===== src/rtl/elevator_pkg.sv =====
// Shared Elevator definitions: floor count, request vector widths, lamp
// levels, direction codes and hall bit-index helpers.
package elevator_pkg;

  localparam int unsigned NUM_FLOORS = 7;
  localparam int unsigned HALL_W     = 14;
  localparam int unsigned CAB_W      = 9;

  localparam logic ON  = 1'b1;
  localparam logic OFF = 1'b0;

  typedef enum logic [1:0] {
    STOP   = 2'b00,
    UP     = 2'b10,
    DOWN   = 2'b01,
    UPDOWN = 2'b11
  } direction_t;

  // Floor-1 DOWN and floor-7 UP do not exist.
  localparam logic [HALL_W-1:0] HALL_INVALID_MASK = 14'h2001;

  function automatic int unsigned hallUpIdx(input int unsigned floorNum);
    return 2 * floorNum - 1;
  endfunction

  function automatic int unsigned hallDownIdx(input int unsigned floorNum);
    return 2 * floorNum - 2;
  endfunction

endpackage


===== src/rtl/button_debouncer.sv =====
// Debounces one raw pushbutton and reports a one-cycle press on each
// accepted 0->1 transition.
//   clk, reset   clock; synchronous active-low reset
//   raw          raw pushbutton level
//   stable       debounced level
//   press        one-cycle pulse, registered with the 0->1 change of stable
module button_debouncer #(
  parameter int unsigned DEBOUNCE_CYCLES = 16
) (
  input  logic clk,
  input  logic reset,
  input  logic raw,
  output logic stable,
  output logic press
);

  localparam int unsigned CNT_W = (DEBOUNCE_CYCLES > 2) ? $clog2(DEBOUNCE_CYCLES) : 1;
  localparam logic [CNT_W-1:0] CNT_MAX = CNT_W'(DEBOUNCE_CYCLES - 1);

  logic [CNT_W-1:0] count;
  // Presses are withheld until the button has been seen released, so a
  // button held through reset does not fire when it debounces high.
  logic armed;

  always_ff @(posedge clk) begin
    if (!reset) begin
      stable <= 1'b0;
      press  <= 1'b0;
      count  <= '0;
      armed  <= 1'b0;
    end else begin
      press <= 1'b0;
      if (raw == stable) begin
        count <= '0;
        if (!raw) armed <= 1'b1;
      end else if (count == CNT_MAX) begin
        stable <= raw;
        count  <= '0;
        press  <= raw & armed;
      end else begin
        count <= count + CNT_W'(1);
      end
    end
  end

endmodule


===== src/rtl/call_panel.sv =====
// Elevator call panel: debounces hall and cabin buttons, latches presses as
// pending requests, retires them once the Elevator reports them serviced,
// and drives the panel lamps.
//   clk, reset            clock; synchronous active-low reset
//   rawHall[13:0]         raw hall buttons (floor f: UP=2f-1, DOWN=2f-2)
//   rawCabin[9:1]         raw cabin buttons (1..7 floors, 8 open, 9 close)
//   nextFloorButton       Elevator hall feedback (1 = still pending)
//   nextInternalButton    Elevator cabin feedback [9:1]
//   floorButton           latched hall requests
//   internalButton        latched cabin requests [9:1]
//   hallLamp, cabinLamp   indicator lamps
// Optional: CALL_PANEL_LAMP_BLINK_EN blinks lamps of requests not yet
// acknowledged by the Elevator.
module call_panel
  import elevator_pkg::*;
#(
  parameter int unsigned DEBOUNCE_CYCLES = 16,
  parameter int unsigned BLINK_PERIOD    = 8
) (
  input  logic              clk,
  input  logic              reset,
  input  logic [HALL_W-1:0] rawHall,
  input  logic [CAB_W:1]    rawCabin,
  input  logic [HALL_W-1:0] nextFloorButton,
  input  logic [CAB_W:1]    nextInternalButton,
  output logic [HALL_W-1:0] floorButton,
  output logic [CAB_W:1]    internalButton,
  output logic [HALL_W-1:0] hallLamp,
  output logic [CAB_W:1]    cabinLamp
);

  localparam int unsigned REQ_W = HALL_W + CAB_W;

  // Encoding: bit0 = pending, bit1 = seen.
  typedef enum logic [1:0] {
    REQ_IDLE    = 2'b00,
    REQ_PENDING = 2'b01,
    REQ_SEEN    = 2'b11
  } reqState_t;

  logic [REQ_W-1:0] rawVec;
  logic [REQ_W-1:0] stableVec;
  logic [REQ_W-1:0] pressVec;
  logic [REQ_W-1:0] fbVec;
  logic [REQ_W-1:0] pendingVec;
  logic [REQ_W-1:0] seenVec;
  logic [REQ_W-1:0] lampVec;

  reqState_t state     [REQ_W];
  reqState_t stateNext [REQ_W];

  // Hall bits occupy [13:0], cabin bits [22:14]; nonexistent hall calls are forced low.
  assign rawVec = {rawCabin, rawHall & ~HALL_INVALID_MASK};
  assign fbVec  = {nextInternalButton, nextFloorButton};

  for (genvar i = 0; i < REQ_W; i++) begin : g_deb
    button_debouncer #(
      .DEBOUNCE_CYCLES(DEBOUNCE_CYCLES)
    ) u_deb (
      .clk   (clk),
      .reset (reset),
      .raw   (rawVec[i]),
      .stable(stableVec[i]),
      .press (pressVec[i])
    );
  end

  // Request state register.
  always_ff @(posedge clk) begin
    if (!reset) begin
      for (int i = 0; i < REQ_W; i++) state[i] <= REQ_IDLE;
    end else begin
      for (int i = 0; i < REQ_W; i++) state[i] <= stateNext[i];
    end
  end

  // Request next-state: latch on press, acknowledge on feedback high,
  // retire on feedback low; a press at retirement re-requests.
  always_comb begin
    pendingVec = '0;
    seenVec    = '0;
    for (int i = 0; i < REQ_W; i++) begin
      stateNext[i]  = state[i];
      pendingVec[i] = (state[i] == REQ_PENDING) || (state[i] == REQ_SEEN);
      seenVec[i]    = (state[i] == REQ_SEEN);
      case (state[i])
        REQ_IDLE:    if (pressVec[i]) stateNext[i] = REQ_PENDING;
        REQ_PENDING: if (fbVec[i])    stateNext[i] = REQ_SEEN;
        REQ_SEEN:    if (!fbVec[i])   stateNext[i] = pressVec[i] ? REQ_PENDING : REQ_IDLE;
        default:                      stateNext[i] = REQ_IDLE;
      endcase
    end
  end

`ifdef CALL_PANEL_LAMP_BLINK_EN
  localparam int unsigned BLINK_W = (BLINK_PERIOD > 2) ? $clog2(BLINK_PERIOD) : 1;

  logic [BLINK_W-1:0] blinkCount;
  logic               blinkPhase;

  // Free-running blink phase, starting on.
  always_ff @(posedge clk) begin
    if (!reset) begin
      blinkCount <= '0;
      blinkPhase <= ON;
    end else if (blinkCount == BLINK_W'(BLINK_PERIOD - 1)) begin
      blinkCount <= '0;
      blinkPhase <= ~blinkPhase;
    end else begin
      blinkCount <= blinkCount + BLINK_W'(1);
    end
  end

  assign lampVec = seenVec | (pendingVec & {REQ_W{blinkPhase}});

  logic unusedStable;
  assign unusedStable = ^stableVec;
`else
  assign lampVec = pendingVec;

  logic unusedSignals;
  assign unusedSignals = (^stableVec) ^ (^seenVec) ^ (BLINK_PERIOD != 0);
`endif

  assign floorButton    = pendingVec[HALL_W-1:0] & ~HALL_INVALID_MASK;
  assign internalButton = pendingVec[REQ_W-1:HALL_W];
  assign hallLamp       = lampVec[HALL_W-1:0] & ~HALL_INVALID_MASK;
  assign cabinLamp      = lampVec[REQ_W-1:HALL_W];

endmodule


===== config.mk =====
export PLATFORM = ihp-sg13g2
export DESIGN_NAME = call_panel
export DESIGN_NICKNAME = d
export VERILOG_FILES = /design/src/rtl/elevator_pkg.sv /design/src/rtl/button_debouncer.sv /design/src/rtl/call_panel.sv
export SDC_FILE = /design/constraint.sdc
export NUM_CORES = 1
export LEC_CHECK = 0
export BUFFER_PORTS_ARGS = -buffer_cell sg13g2_buf_2
export CORE_ASPECT_RATIO = 0.6
export CORE_MARGIN = 20
export CORE_UTILIZATION = 50
export DETAILED_ROUTE_END_ITERATION = 12
export GPL_TIMING_DRIVEN = 0
export PLACE_DENSITY = 0.8
export SLEW_MARGIN = 20
export SYNTH_ARGS = -nofsm -noshare
export SYNTH_HDL_FRONTEND = slang
export SYNTH_SLANG_ARGS = --single-unit

===== constraint.sdc =====
create_clock -name clk -period 1.15 [get_ports clk]
set_clock_uncertainty 0.15 [all_clocks]
set_input_delay 0 -clock clk [delete_from_list [all_inputs] [get_ports clk]]
set_output_delay 0 -clock clk [all_outputs]
set_load 0.02 [all_outputs]

# Word-level counts from Yosys, hierarchy flattened
# Memories as Yosys holds them, arrays and structs flattened.
# Cells that the tools add are included.
# word_totals
output_inout_bits,46
memories,1
ramBits,46
input_bits,48
register_bits,147
word_cells,566
# classes
bitwise_logic,108
mux,136
add_sub_neg,21
n_reduce_logical,128
n_eq_ne,88
# mem_list
memory,words,width,rd,rd_clocked_by_memory_dff,wr,line,rtl
state,23,2,23,0,23,call_panel.sv:49,reqState_t state [REQ_W];
# op_table
cell,n
2-bit two-way mux,90
2-bit one-hot mux with 3 select lines,23
3-bit OR reduction,42
"4-bit by 1-bit adder with 4-bit output, second input constant",21
"4-bit equality test, second input constant",21
2-bit AND reduction,42
1-bit inverter,64
"2-bit by 1-bit equality test with 1-bit output, second input constant",23
"2-bit equality test, second input constant",23
2-bit logical NOT,23
1-bit two-way mux,23
1-bit OR,23
1-bit AND,21
1-bit equality test,21
1-bit logical OR,21

# Longest topological paths before layout
# Gate-level depths: netlist of run 1.
# logic_depth
ltp_word,4
depth_mapped,5
mapped_depth_nobuf,3

# Modules after synthesis
# Synthesis of run 1 repeated with hierarchy kept, for this count alone.
# unflattened
cells_unflattened,775
hier_area_um2,15023.2
# by_module_without_submodules
mod,cells_per_inst,seq_area_each_um2,n_inst,area_per_inst_um2
button_debouncer,28,342.9,21,546.1
call_panel,187,2057.5,1,3554.4

# Worst setup path before layout of run 1
# OpenSTA, ideal clock, no wires.
# synth_timing
path_kind,reg2reg
start,reg g_deb[21].u_deb.count[0]
end,reg g_deb[21].u_deb.press
slack_ps,342
path_buffers,0
setup_ps,139
arrival_ps,519
required_time_ps,861
stages_incl_launch_ff,3
synth_period_minus_slack_ps,808
cell_sequence,dfrbpq_1 nand4_1 nor4_2
# synth_via
elab_chain_cells,3
# synth_rtl
item,line,rtl
start: declaration,button_debouncer.sv:20,logic [CNT_W-1:0] count;
start signal: assignment,button_debouncer.sv:41,count <= count + CNT_W'(1);
4-bit equality test,button_debouncer.sv:36,end else if (count == CNT_MAX) begin
1-bit inverter (no source line),-,
3-bit OR reduction (no source line),-,
end signal: assignment,button_debouncer.sv:39,press <= raw & armed;
end: declaration,button_debouncer.sv:14,output logic press
# No other way between the ends.
# A chain may end at the register's enable or synchronous reset.

# Final worst setup path of run 1
# layout_timing
start,in reset
end,reg g_deb[14].u_deb.press
# layout_via
elab_chain_cells,2
# layout_rtl
item,line,rtl
start: declaration,call_panel.sv:21,"input logic reset,"
1-bit inverter (no source line),-,
3-bit OR reduction (no source line),-,
end signal: assignment,button_debouncer.sv:39,
end: declaration,button_debouncer.sv:14,
# No other way between the ends.

==> impl_metrics.ini, run 1 <==
[routing]
route.metal4.wl_um = 314
dr.pass1.iters = 6
post_drt_wl_per_cell_um = 22.57
via_count = 5833
ant_nets = 0
drtIter0Drc = 223
drt-metal2-wl_um = 14480
routed_wirelength_um = 26040
via_per_inst = 5.055
metal3WireLength_um = 11240
drc = 0

[clock_network]
clock_sinks = 189
cts_setup_buffers = 0
cts_htree_levels = 5
clock_latency_ps = 370
cts_buffers = 49
clk_pin_slew_ps = 30
cts-root-buf = buf_8
cts_max_path_buffers = 3
cts_tree = built

[layout]
drive_above_1_share_pct = 15.60
syn_to_final_growth_pct = 30.08
final_util_pct = 68.26
final_cells = 1154
diodes = 0
fin_nets = 1201

[pwr]
leakagePower_nw = 709.7
p_per_area_nw_per_um2 = 804.9
peakVddDrop_v = 0.009264

[floorplanning]
die_x_um = 264.5
row_count = 34
die_h_um = 174.7
die_area_sq_um = 46200
tap_cells = 0
pin_count = 94
initial_core_util_pct = 52.48
coreArea_sq_um = 28810

[timing]
report.final.slew_viol_count = 0
hold_viol = 0
fin_setup_tns_ps = 0
max_freq_mhz = 916.2
holdWs_ps = 13.98
min_period_ps = 1091
min_period_over_period_pct = 94.91
slew_headroom_pct = 86.75
drv_fanout = 1
finalSetupViolations = 0
worst_pin_slew_ps = 332.3
rsz0062_at_grt = no

[setup_path]
cp.required_ps = 1200
critical_path_arrival_ps = 1140
cp_max_fo = 8
slowest_stage = dlygate4sd3_1
critPathLaunchType = input port
path_cells = buf_8 > buf_16 > buf_2 > inv_16 > dlygate4sd3_1 > nor4_1
path_class = input port to flip-flop
slowest_delay_ps = 480
end_kind = flip-flop

[synthesis]
netlist_instances = 765
synthesis.area_sq_um = 15120
ys_ff_latch = 189
synth_top_cell_area_share_pct = 61.25
yosys.area.top_type = dfrbpq_1
synth_common_cells = 189 x dfrbpq_1, 101 x nor2_1, 72 x nand2_1
ys_seq_area_share_pct = 61.25
synthFlopType = dfrbpq_1
avgSynthCellArea_sq_um = 19.76
yosysWarnings = 2
synth_cell_type_count = 22
synth_area_leaders = dfrbpq_1 61%, xor2_1 6.0%, nor2_1 4.8%, o21ai_1 4.2%, nand2_1 3.5%
yosysMostFrequentCell = dfrbpq_1

[placed_design]
dp.final_hpwl_um = 18870
numPortBuffers = 84
gp_congestion = 0.4728
place_inst = 1055

[run]
cap_violations = 0

[global_routing]
grt_pass1_wl_um = 40780
grt_max_degree = 17
grt-ovfl-total = 0
grt_usage_pct = 7.532
antenna_found_initial = 0
grt_pass1_vias = 6219

[min_path]
hp-class = input port to flip-flop

[status]
status = complete, but fails checks
violations = max-fanout violations
[flip-flops by register name, indices dropped and copies added, names as in the netlist]
signal and flops:
g_deb.u_deb.armed 21, g_deb.u_deb.count 84, g_deb.u_deb.press 21, g_deb.u_deb.stable 21, state 42
[routing by layer]
layer	GRT usage, %	vias to the layer above	share of wire, %
Metal4	0	0	1.2
Metal5	0	-	0
Metal2	18.68	2519	56
Metal3	12.11	60	43
Metal1	-	3254	-
[worst paths after layout]
kind,start,endpoint,slack (ps),depth (start not counted)
setup / recovery,reset,g_deb[14].u_deb.press,60,6
hold / removal,reset,g_deb[21].u_deb.stable,10,6
setup reg to reg,g_deb[17].u_deb.count[0],g_deb[17].u_deb.press,150,2
hold reg to reg,state[1][13],state[1][12],100,1
[through the flow]
stage                     total power, W  setup WS (ps)  instance area, sq um
after floorplan                 0.009472          342.4                 16500
after global placement          0.009619          193.4                 17270
after detailed placement        0.009652         -435.0                 17370
after CTS                        0.01586          53.38                 19660
after global routing             0.01622          25.45                 19660
final                            0.01583          58.50                 19660
[worst max-delay path: cells and delay by family]
kind	cells	cell delay, ps
and+or+nand+nor	1	220
buffers and inverters	5	910
[placed cells by master, fill, tap and decap left out]
master and count:
nand2_2 10, tiehi 189, nand2_1 72, xor2_1 63, o21ai_1 70, buf_8 45
buf_16 20, nor3_1 14, nor4_1 6, buf_2 85, inv_16 1, nor2_2 4
nor4_2 15, tielo 4, nor2_1 101, dlygate4sd3_1 47, buf_1 60, dfrbpq_1 189
a21oi_1 21, nand4_1 21, xnor2_1 21, nand3_1 42, and3_1 21, inv_1 33
[area by class of cell]
cell class	instances	area (sq um)
Sequential cell	189	9259
Fill cell	1308	9145
Multi-Input combinational cell	481	4848
Timing Repair Buffer	146	1640
Clock buffer	49	1504
Tie cell	193	1401
Buffer	62	798.3
Inverter	31	197.8
Clock inverter	3	16.33
[power by group]
part / switching [W] / internal (W)
clock: 0.00200 / 0.00413
combinational: 0.000320 / 0.000273
sequential: 0.0000705 / 0.00903
total: 0.00239 / 0.0134
[what timing repair did]
| action | in CTS | in global routing |
|---|---|---|
| hold endpoints to repair | 189 | 0 |
| hold buffers | 47 | 0 |
| setup endpoints to repair | 24 | 0 |
| gates resized for setup | 1 | 0 |
[cells by family after synthesis]
kind of cell / share of synthesized area [%]
other: 0.09602
AOI/OAI and AO/OA: 5.461
buffers and inverters: 6.589
DFF: 61.25
xor gates and xnor gates: 8.065
and+or+nand+nor: 18.54
No activity file was read; power rests on OpenSTA's default activity.
==> inputs of run 2 (changes only) <==
Settings changed: HOLD_SLACK_MARGIN set to 0.06.
==> impl_metrics.ini, run 2 (same netlist as run 1, synthesis figures left out) <==
[status]
status = complete, but fails checks
violations = max-fanout violations

[layout]
layout_common_cells = 189 x dfrbpq_1, 189 x tiehi, 101 x nor2_1
syn_to_final_growth_pct = 35.59
seq_area_sq_um = 9259
final_cells = 1205
drive_above_1_share_pct = 14.94
fin_nets = 1252
fillers = 1229
final_util_pct = 71.15
reg_top3 = g_deb.u_deb.count x84, state x42
multi_input_area_sq_um = 4848
regMostFlops = g_deb.u_deb.count
diodes = 0
largest_reg_flops = 84

[setup_path]
cp.required_ps = 1190
slowest_delay_ps = 490
critPathLaunchType = input port
slowest_stage = dlygate4sd3_1
critical_path_arrival_ps = 1170
path_class = input port to flip-flop
path_cells = buf_8 > buf_16 > buf_2 > inv_16 > dlygate4sd3_1 > nor4_1
cp_max_fo = 8
end_kind = flip-flop
regToRegSetupSlack_ps = 90

[timing]
max_freq_mhz = 890.9
slew_headroom_pct = 85.75
drv_fanout = 1
report.final.slew_viol_count = 0
holdWs_ps = 74.65
worst_pin_slew_ps = 357.3
min_period_over_period_pct = 97.61
finalSetupViolations = 0
fin_setup_tns_ps = 0
min_period_ps = 1122
hold_viol = 0
rsz0062_at_grt = no

[placed_design]
dp.final_hpwl_um = 18870
numPortBuffers = 84
gp_congestion = 0.4728
place_inst = 1055

[pwr]
leakagePower_nw = 680.6
p_clk_share_pct = 38.6
swShare_pct = 15.29
p_seq_share_pct = 57.0
p_comb_share_pct = 4.5
peakVddDrop_v = 0.009288
internal-power_w = 0.01353
power.net_switching_w = 0.002442
p_per_area_nw_per_um2 = 779.1

[routing]
drt-metal2-wl_um = 15850
routed_wirelength_um = 28200
ant_nets = 0
drtIter0Drc = 241
route.metal4.wl_um = 412
via_count = 6160
via_per_inst = 5.112
dr.pass1.iters = 4
metal3WireLength_um = 11930
post_drt_wl_per_cell_um = 23.40
drc = 0

[clock_network]
clock_sinks = 189
clk_pin_slew_ps = 30
cts_tree = built
cts-root-buf = buf_8
cts_buffers = 49
cts_max_path_buffers = 3
cts_setup_buffers = 0
clock_latency_ps = 370
cts_htree_levels = 5

[floorplanning]
die_x_um = 264.5
coreArea_sq_um = 28810
die_area_sq_um = 46200
pin_count = 94
initial_core_util_pct = 52.48
die_h_um = 174.7
row_count = 34
tap_cells = 0

[min_path]
hp-class = input port to flip-flop

[global_routing]
grt_max_degree = 17
grt-ovfl-total = 0
grt_pass1_wl_um = 44120
antenna_found_initial = 0
grt_usage_pct = 8.146
grt_pass1_vias = 6584

[run]
cap_violations = 0
## run 2: cell types whose count changed in the layout (fill, tap and decap cells not counted)
cell / change
dlygate4sd3_1: +51
## run 2: per-stage QoR
step                      setup WS [ps]  instance area (sq um)  power, W
after global routing              5.469                  20500   0.01634
after global placement            193.4                  17270  0.009619
final                             27.51                  20500   0.01597
after detailed placement         -435.0                  17370  0.009652
after CTS                         42.21                  20500   0.01597
after floorplan                   342.4                  16500  0.009472
## run 2: cell type report
type | count | area share, %
Buffer | 62 | 3.895
Clock buffer | 49 | 7.338
Clock inverter | 3 | 0.07967
Inverter | 31 | 0.9649
Multi-Input combinational cell | 481 | 23.65
Sequential cell | 189 | 45.17
Tie cell | 193 | 6.834
Timing Repair Buffer | 197 | 12.07
## run 2: worst paths after layout
kind | cells past startpoint | end | startpoint
worst max-delay path | 6 | g_deb[14].u_deb.press | reset
worst min-delay path | 6 | g_deb[3].u_deb.armed | reset
worst max register to register | 4 | g_deb[22].u_deb.armed | g_deb[22].u_deb.stable
worst min register to register | 1 | state[2][4] | state[2][5]
## run 2: power groups by stage
stage / logic (W) / registers, W / clock network [W]
finish: 0.000712 / 0.00910 / 0.00616
CTS: 0.000690 / 0.00910 / 0.00618
global route: 0.000778 / 0.00911 / 0.00646
global placement: 0.000448 / 0.00917 / 0
detailed placement: 0.000477 / 0.00917 / 0
floorplan: 0.000314 / 0.00916 / 0
## run 2: critical path, delay by kind of cell
family / cells / cell delay (ps)
AND/OR/NAND/NOR: 1 / 240
buffers and inverters: 5 / 920
## run 2: what timing repair did
item	in CTS	in global routing
endpoints found under the hold margin	189	0
setup endpoints to repair	24	0
hold buffers	98	0
gates resized for setup	1	0
## run 2: per-layer routing
metal / GRT usage, % / part of all wire [%] / vias to the layer above
Metal1: - / - / 3363
Metal2: 20.65 / 56 / 2719
Metal3: 12.73 / 42 / 76
Metal4: 0.01870 / 1.5 / 2
Metal5: 0 / 0.0071 / -
==> inputs of run 3 (changes only) <==
Settings changed: CTS_BUF_LIST set to sg13g2_buf_16.
==> impl_metrics.ini, run 3 (same netlist as run 1, synthesis figures left out) <==
[layout]
drive_above_1_share_pct = 15.56
fillers = 1195
diodes = 0
final_cells = 1157
final_util_pct = 70.92
fin_area_sq_um = 20430
reg_top3 = g_deb.u_deb.count x84, state x42
largest_reg_flops = 84
layout_common_cells = 189 x dfrbpq_1, 189 x tiehi, 101 x nor2_1
regMostFlops = g_deb.u_deb.count
syn_to_final_growth_pct = 35.15
fin_nets = 1204

[clock_network]
clock_latency_ps = 290
cts_max_path_buffers = 3
cts_buffers = 49
cts_tree = built
cts_htree_levels = 5
cts_setup_buffers = 0
clock_sinks = 189
cts-root-buf = buf_16
clk_pin_slew_ps = 20

[setup_path]
critical_path_arrival_ps = 1090
cp.required_ps = 1160
end_kind = flip-flop
regToRegSetupSlack_ps = 130
r2r_end = g_deb[17].u_deb.press
slowest_delay_ps = 300
crit_top_cell = buf_16
slowest_stage = buf_1
path_class = input port to flip-flop
critPathLaunchType = input port
ff2ff_path_depth = 2
cp_max_fo = 8
r2r_start = g_deb[17].u_deb.count[0]
path_cells = buf_8 > buf_16 > buf_2 > buf_16 > buf_1 > nand2_2 > nor2_1

[global_routing]
grt_max_degree = 17
grt_pass1_vias = 6318
grt_pass1_wl_um = 42060
grt_usage_pct = 7.790
antenna_found_initial = 0
grt-ovfl-total = 0

[min_path]
hold-path-cell-count = 5
hold_path.startpoint = reset
min_to = g_deb[14].u_deb.press
hp-class = input port to flip-flop

[timing]
holdWs_ps = 80.12
report.final.slew_viol_count = 0
min_period_over_period_pct = 94.38
finalSetupViolations = 0
rsz0062_at_grt = no
drv_fanout = 1
max_freq_mhz = 921.3
worst_pin_slew_ps = 355.1
hold_viol = 0
slew_headroom_pct = 85.84
min_period_ps = 1085

[floorplanning]
initial_core_util_pct = 52.48
die_x_um = 264.5
row_count = 34
tap_cells = 0
die_area_sq_um = 46200
pin_count = 94
die_h_um = 174.7
coreArea_sq_um = 28810

[placed_design]
dp.final_hpwl_um = 18870
numPortBuffers = 84
gp_congestion = 0.4728
place_inst = 1055
post_dp_cell_area_sq_um = 17370

[pwr]
peakVddDrop_v = 0.01117
internal-power_w = 0.01550
p_total_w = 0.01828
p_per_area_nw_per_um2 = 894.9
p_comb_share_pct = 3.3
swShare_pct = 15.23
power.net_switching_w = 0.002784
p_clk_share_pct = 46.9
p_seq_share_pct = 49.9
leakagePower_nw = 697.0

[routing]
top_layer = Metal5
drtIter0Drc = 251
via_per_inst = 5.166
routed_wirelength_um = 26850
metal3WireLength_um = 11390
drc = 0
ant_nets = 0
route.metal4.wl_um = 715
dr.pass1.iters = 4
post_drt_wl_per_cell_um = 23.21
drt-metal2-wl_um = 14710
via_count = 5977

[status]
status = complete, but fails checks
violations = max-fanout violations

[run]
cap_violations = 0
[run 3: changes by cell type in the layout (fill, tap and decap cells not counted), sizes merged]
| cell | before | now |
|---|---|---|
| dlygate4sd3 | 98 | 50 |
[run 3: power by group through the flow]
stage | combinational (W) | sequential, W | clock, W
6_report | 0.000603 | 0.00912 | 0.00857
5_1_grt | 0.000669 | 0.00912 | 0.00889
4_1_cts | 0.000593 | 0.00911 | 0.00860
3_5_place_dp | 0.000477 | 0.00917 | 0
3_3_place_gp | 0.000448 | 0.00917 | 0
2_1_floorplan | 0.000314 | 0.00916 | 0
[run 3: what timing repair did]
action / in CTS / in global routing
setup endpoints to repair: 48 / 0
hold buffers: 50 / 0
hold endpoints to repair: 189 / 0
gates resized for setup: 1 / 0
[run 3: worst max path at each step]
| stage | startpoint | end | slack, ps | cells past startpoint |
|---|---|---|---|---|
| after floorplan | g_deb[21].u_deb.count[0] | g_deb[21].u_deb.press | 340 | 2 |
| after global placement | g_deb[17].u_deb.count[0] | g_deb[17].u_deb.press | 190 | 2 |
| after detailed placement | reset | g_deb[9].u_deb.count[2] | -440 | 7 |
| after CTS | reset | g_deb[9].u_deb.count[2] | 70 | 7 |
| after global routing | reset | g_deb[21].u_deb.count[3] | 20 | 7 |
| final | reset | g_deb[9].u_deb.count[2] | 60 | 7 |
[run 3: cell type report]
cell class / count / area (sq um) / share of cell area (%)
buffer: 62 / 798.3 / 3.907
tie: 193 / 1401 / 6.856
multi-input combinational: 481 / 4848 / 23.73
clock inverter: 3 / 16.33 / 0.07992
sequential: 189 / 9259 / 45.32
timing repair buffer: 149 / 1689 / 8.267
clock buffer: 49 / 2223 / 10.88
inverter: 31 / 197.8 / 0.9679
[run 3: worst max-delay path: cells and delay by family]
kind          cells  cell delay (ps)
buf+inv           5              820
simple gates      2              270
[run 3: metrics by stage]
step | setup TNS (ps) | setup slack (ps)
6_report | 0 | 64.59
5_1_grt | 0 | 16.39
4_1_cts | 0 | 74.79
3_5_place_dp | -31800 | -435.0
3_3_place_gp | 0 | 193.4
2_1_floorplan | 0 | 342.4
[run 3: metal layers]
| metal | vias up | track usage (%) |
|---|---|---|
| Metal5 | - | 0 |
| Metal4 | 6 | 0.2525 |
| Metal3 | 91 | 12.09 |
| Metal2 | 2620 | 19.61 |
| Metal1 | 3260 | - |
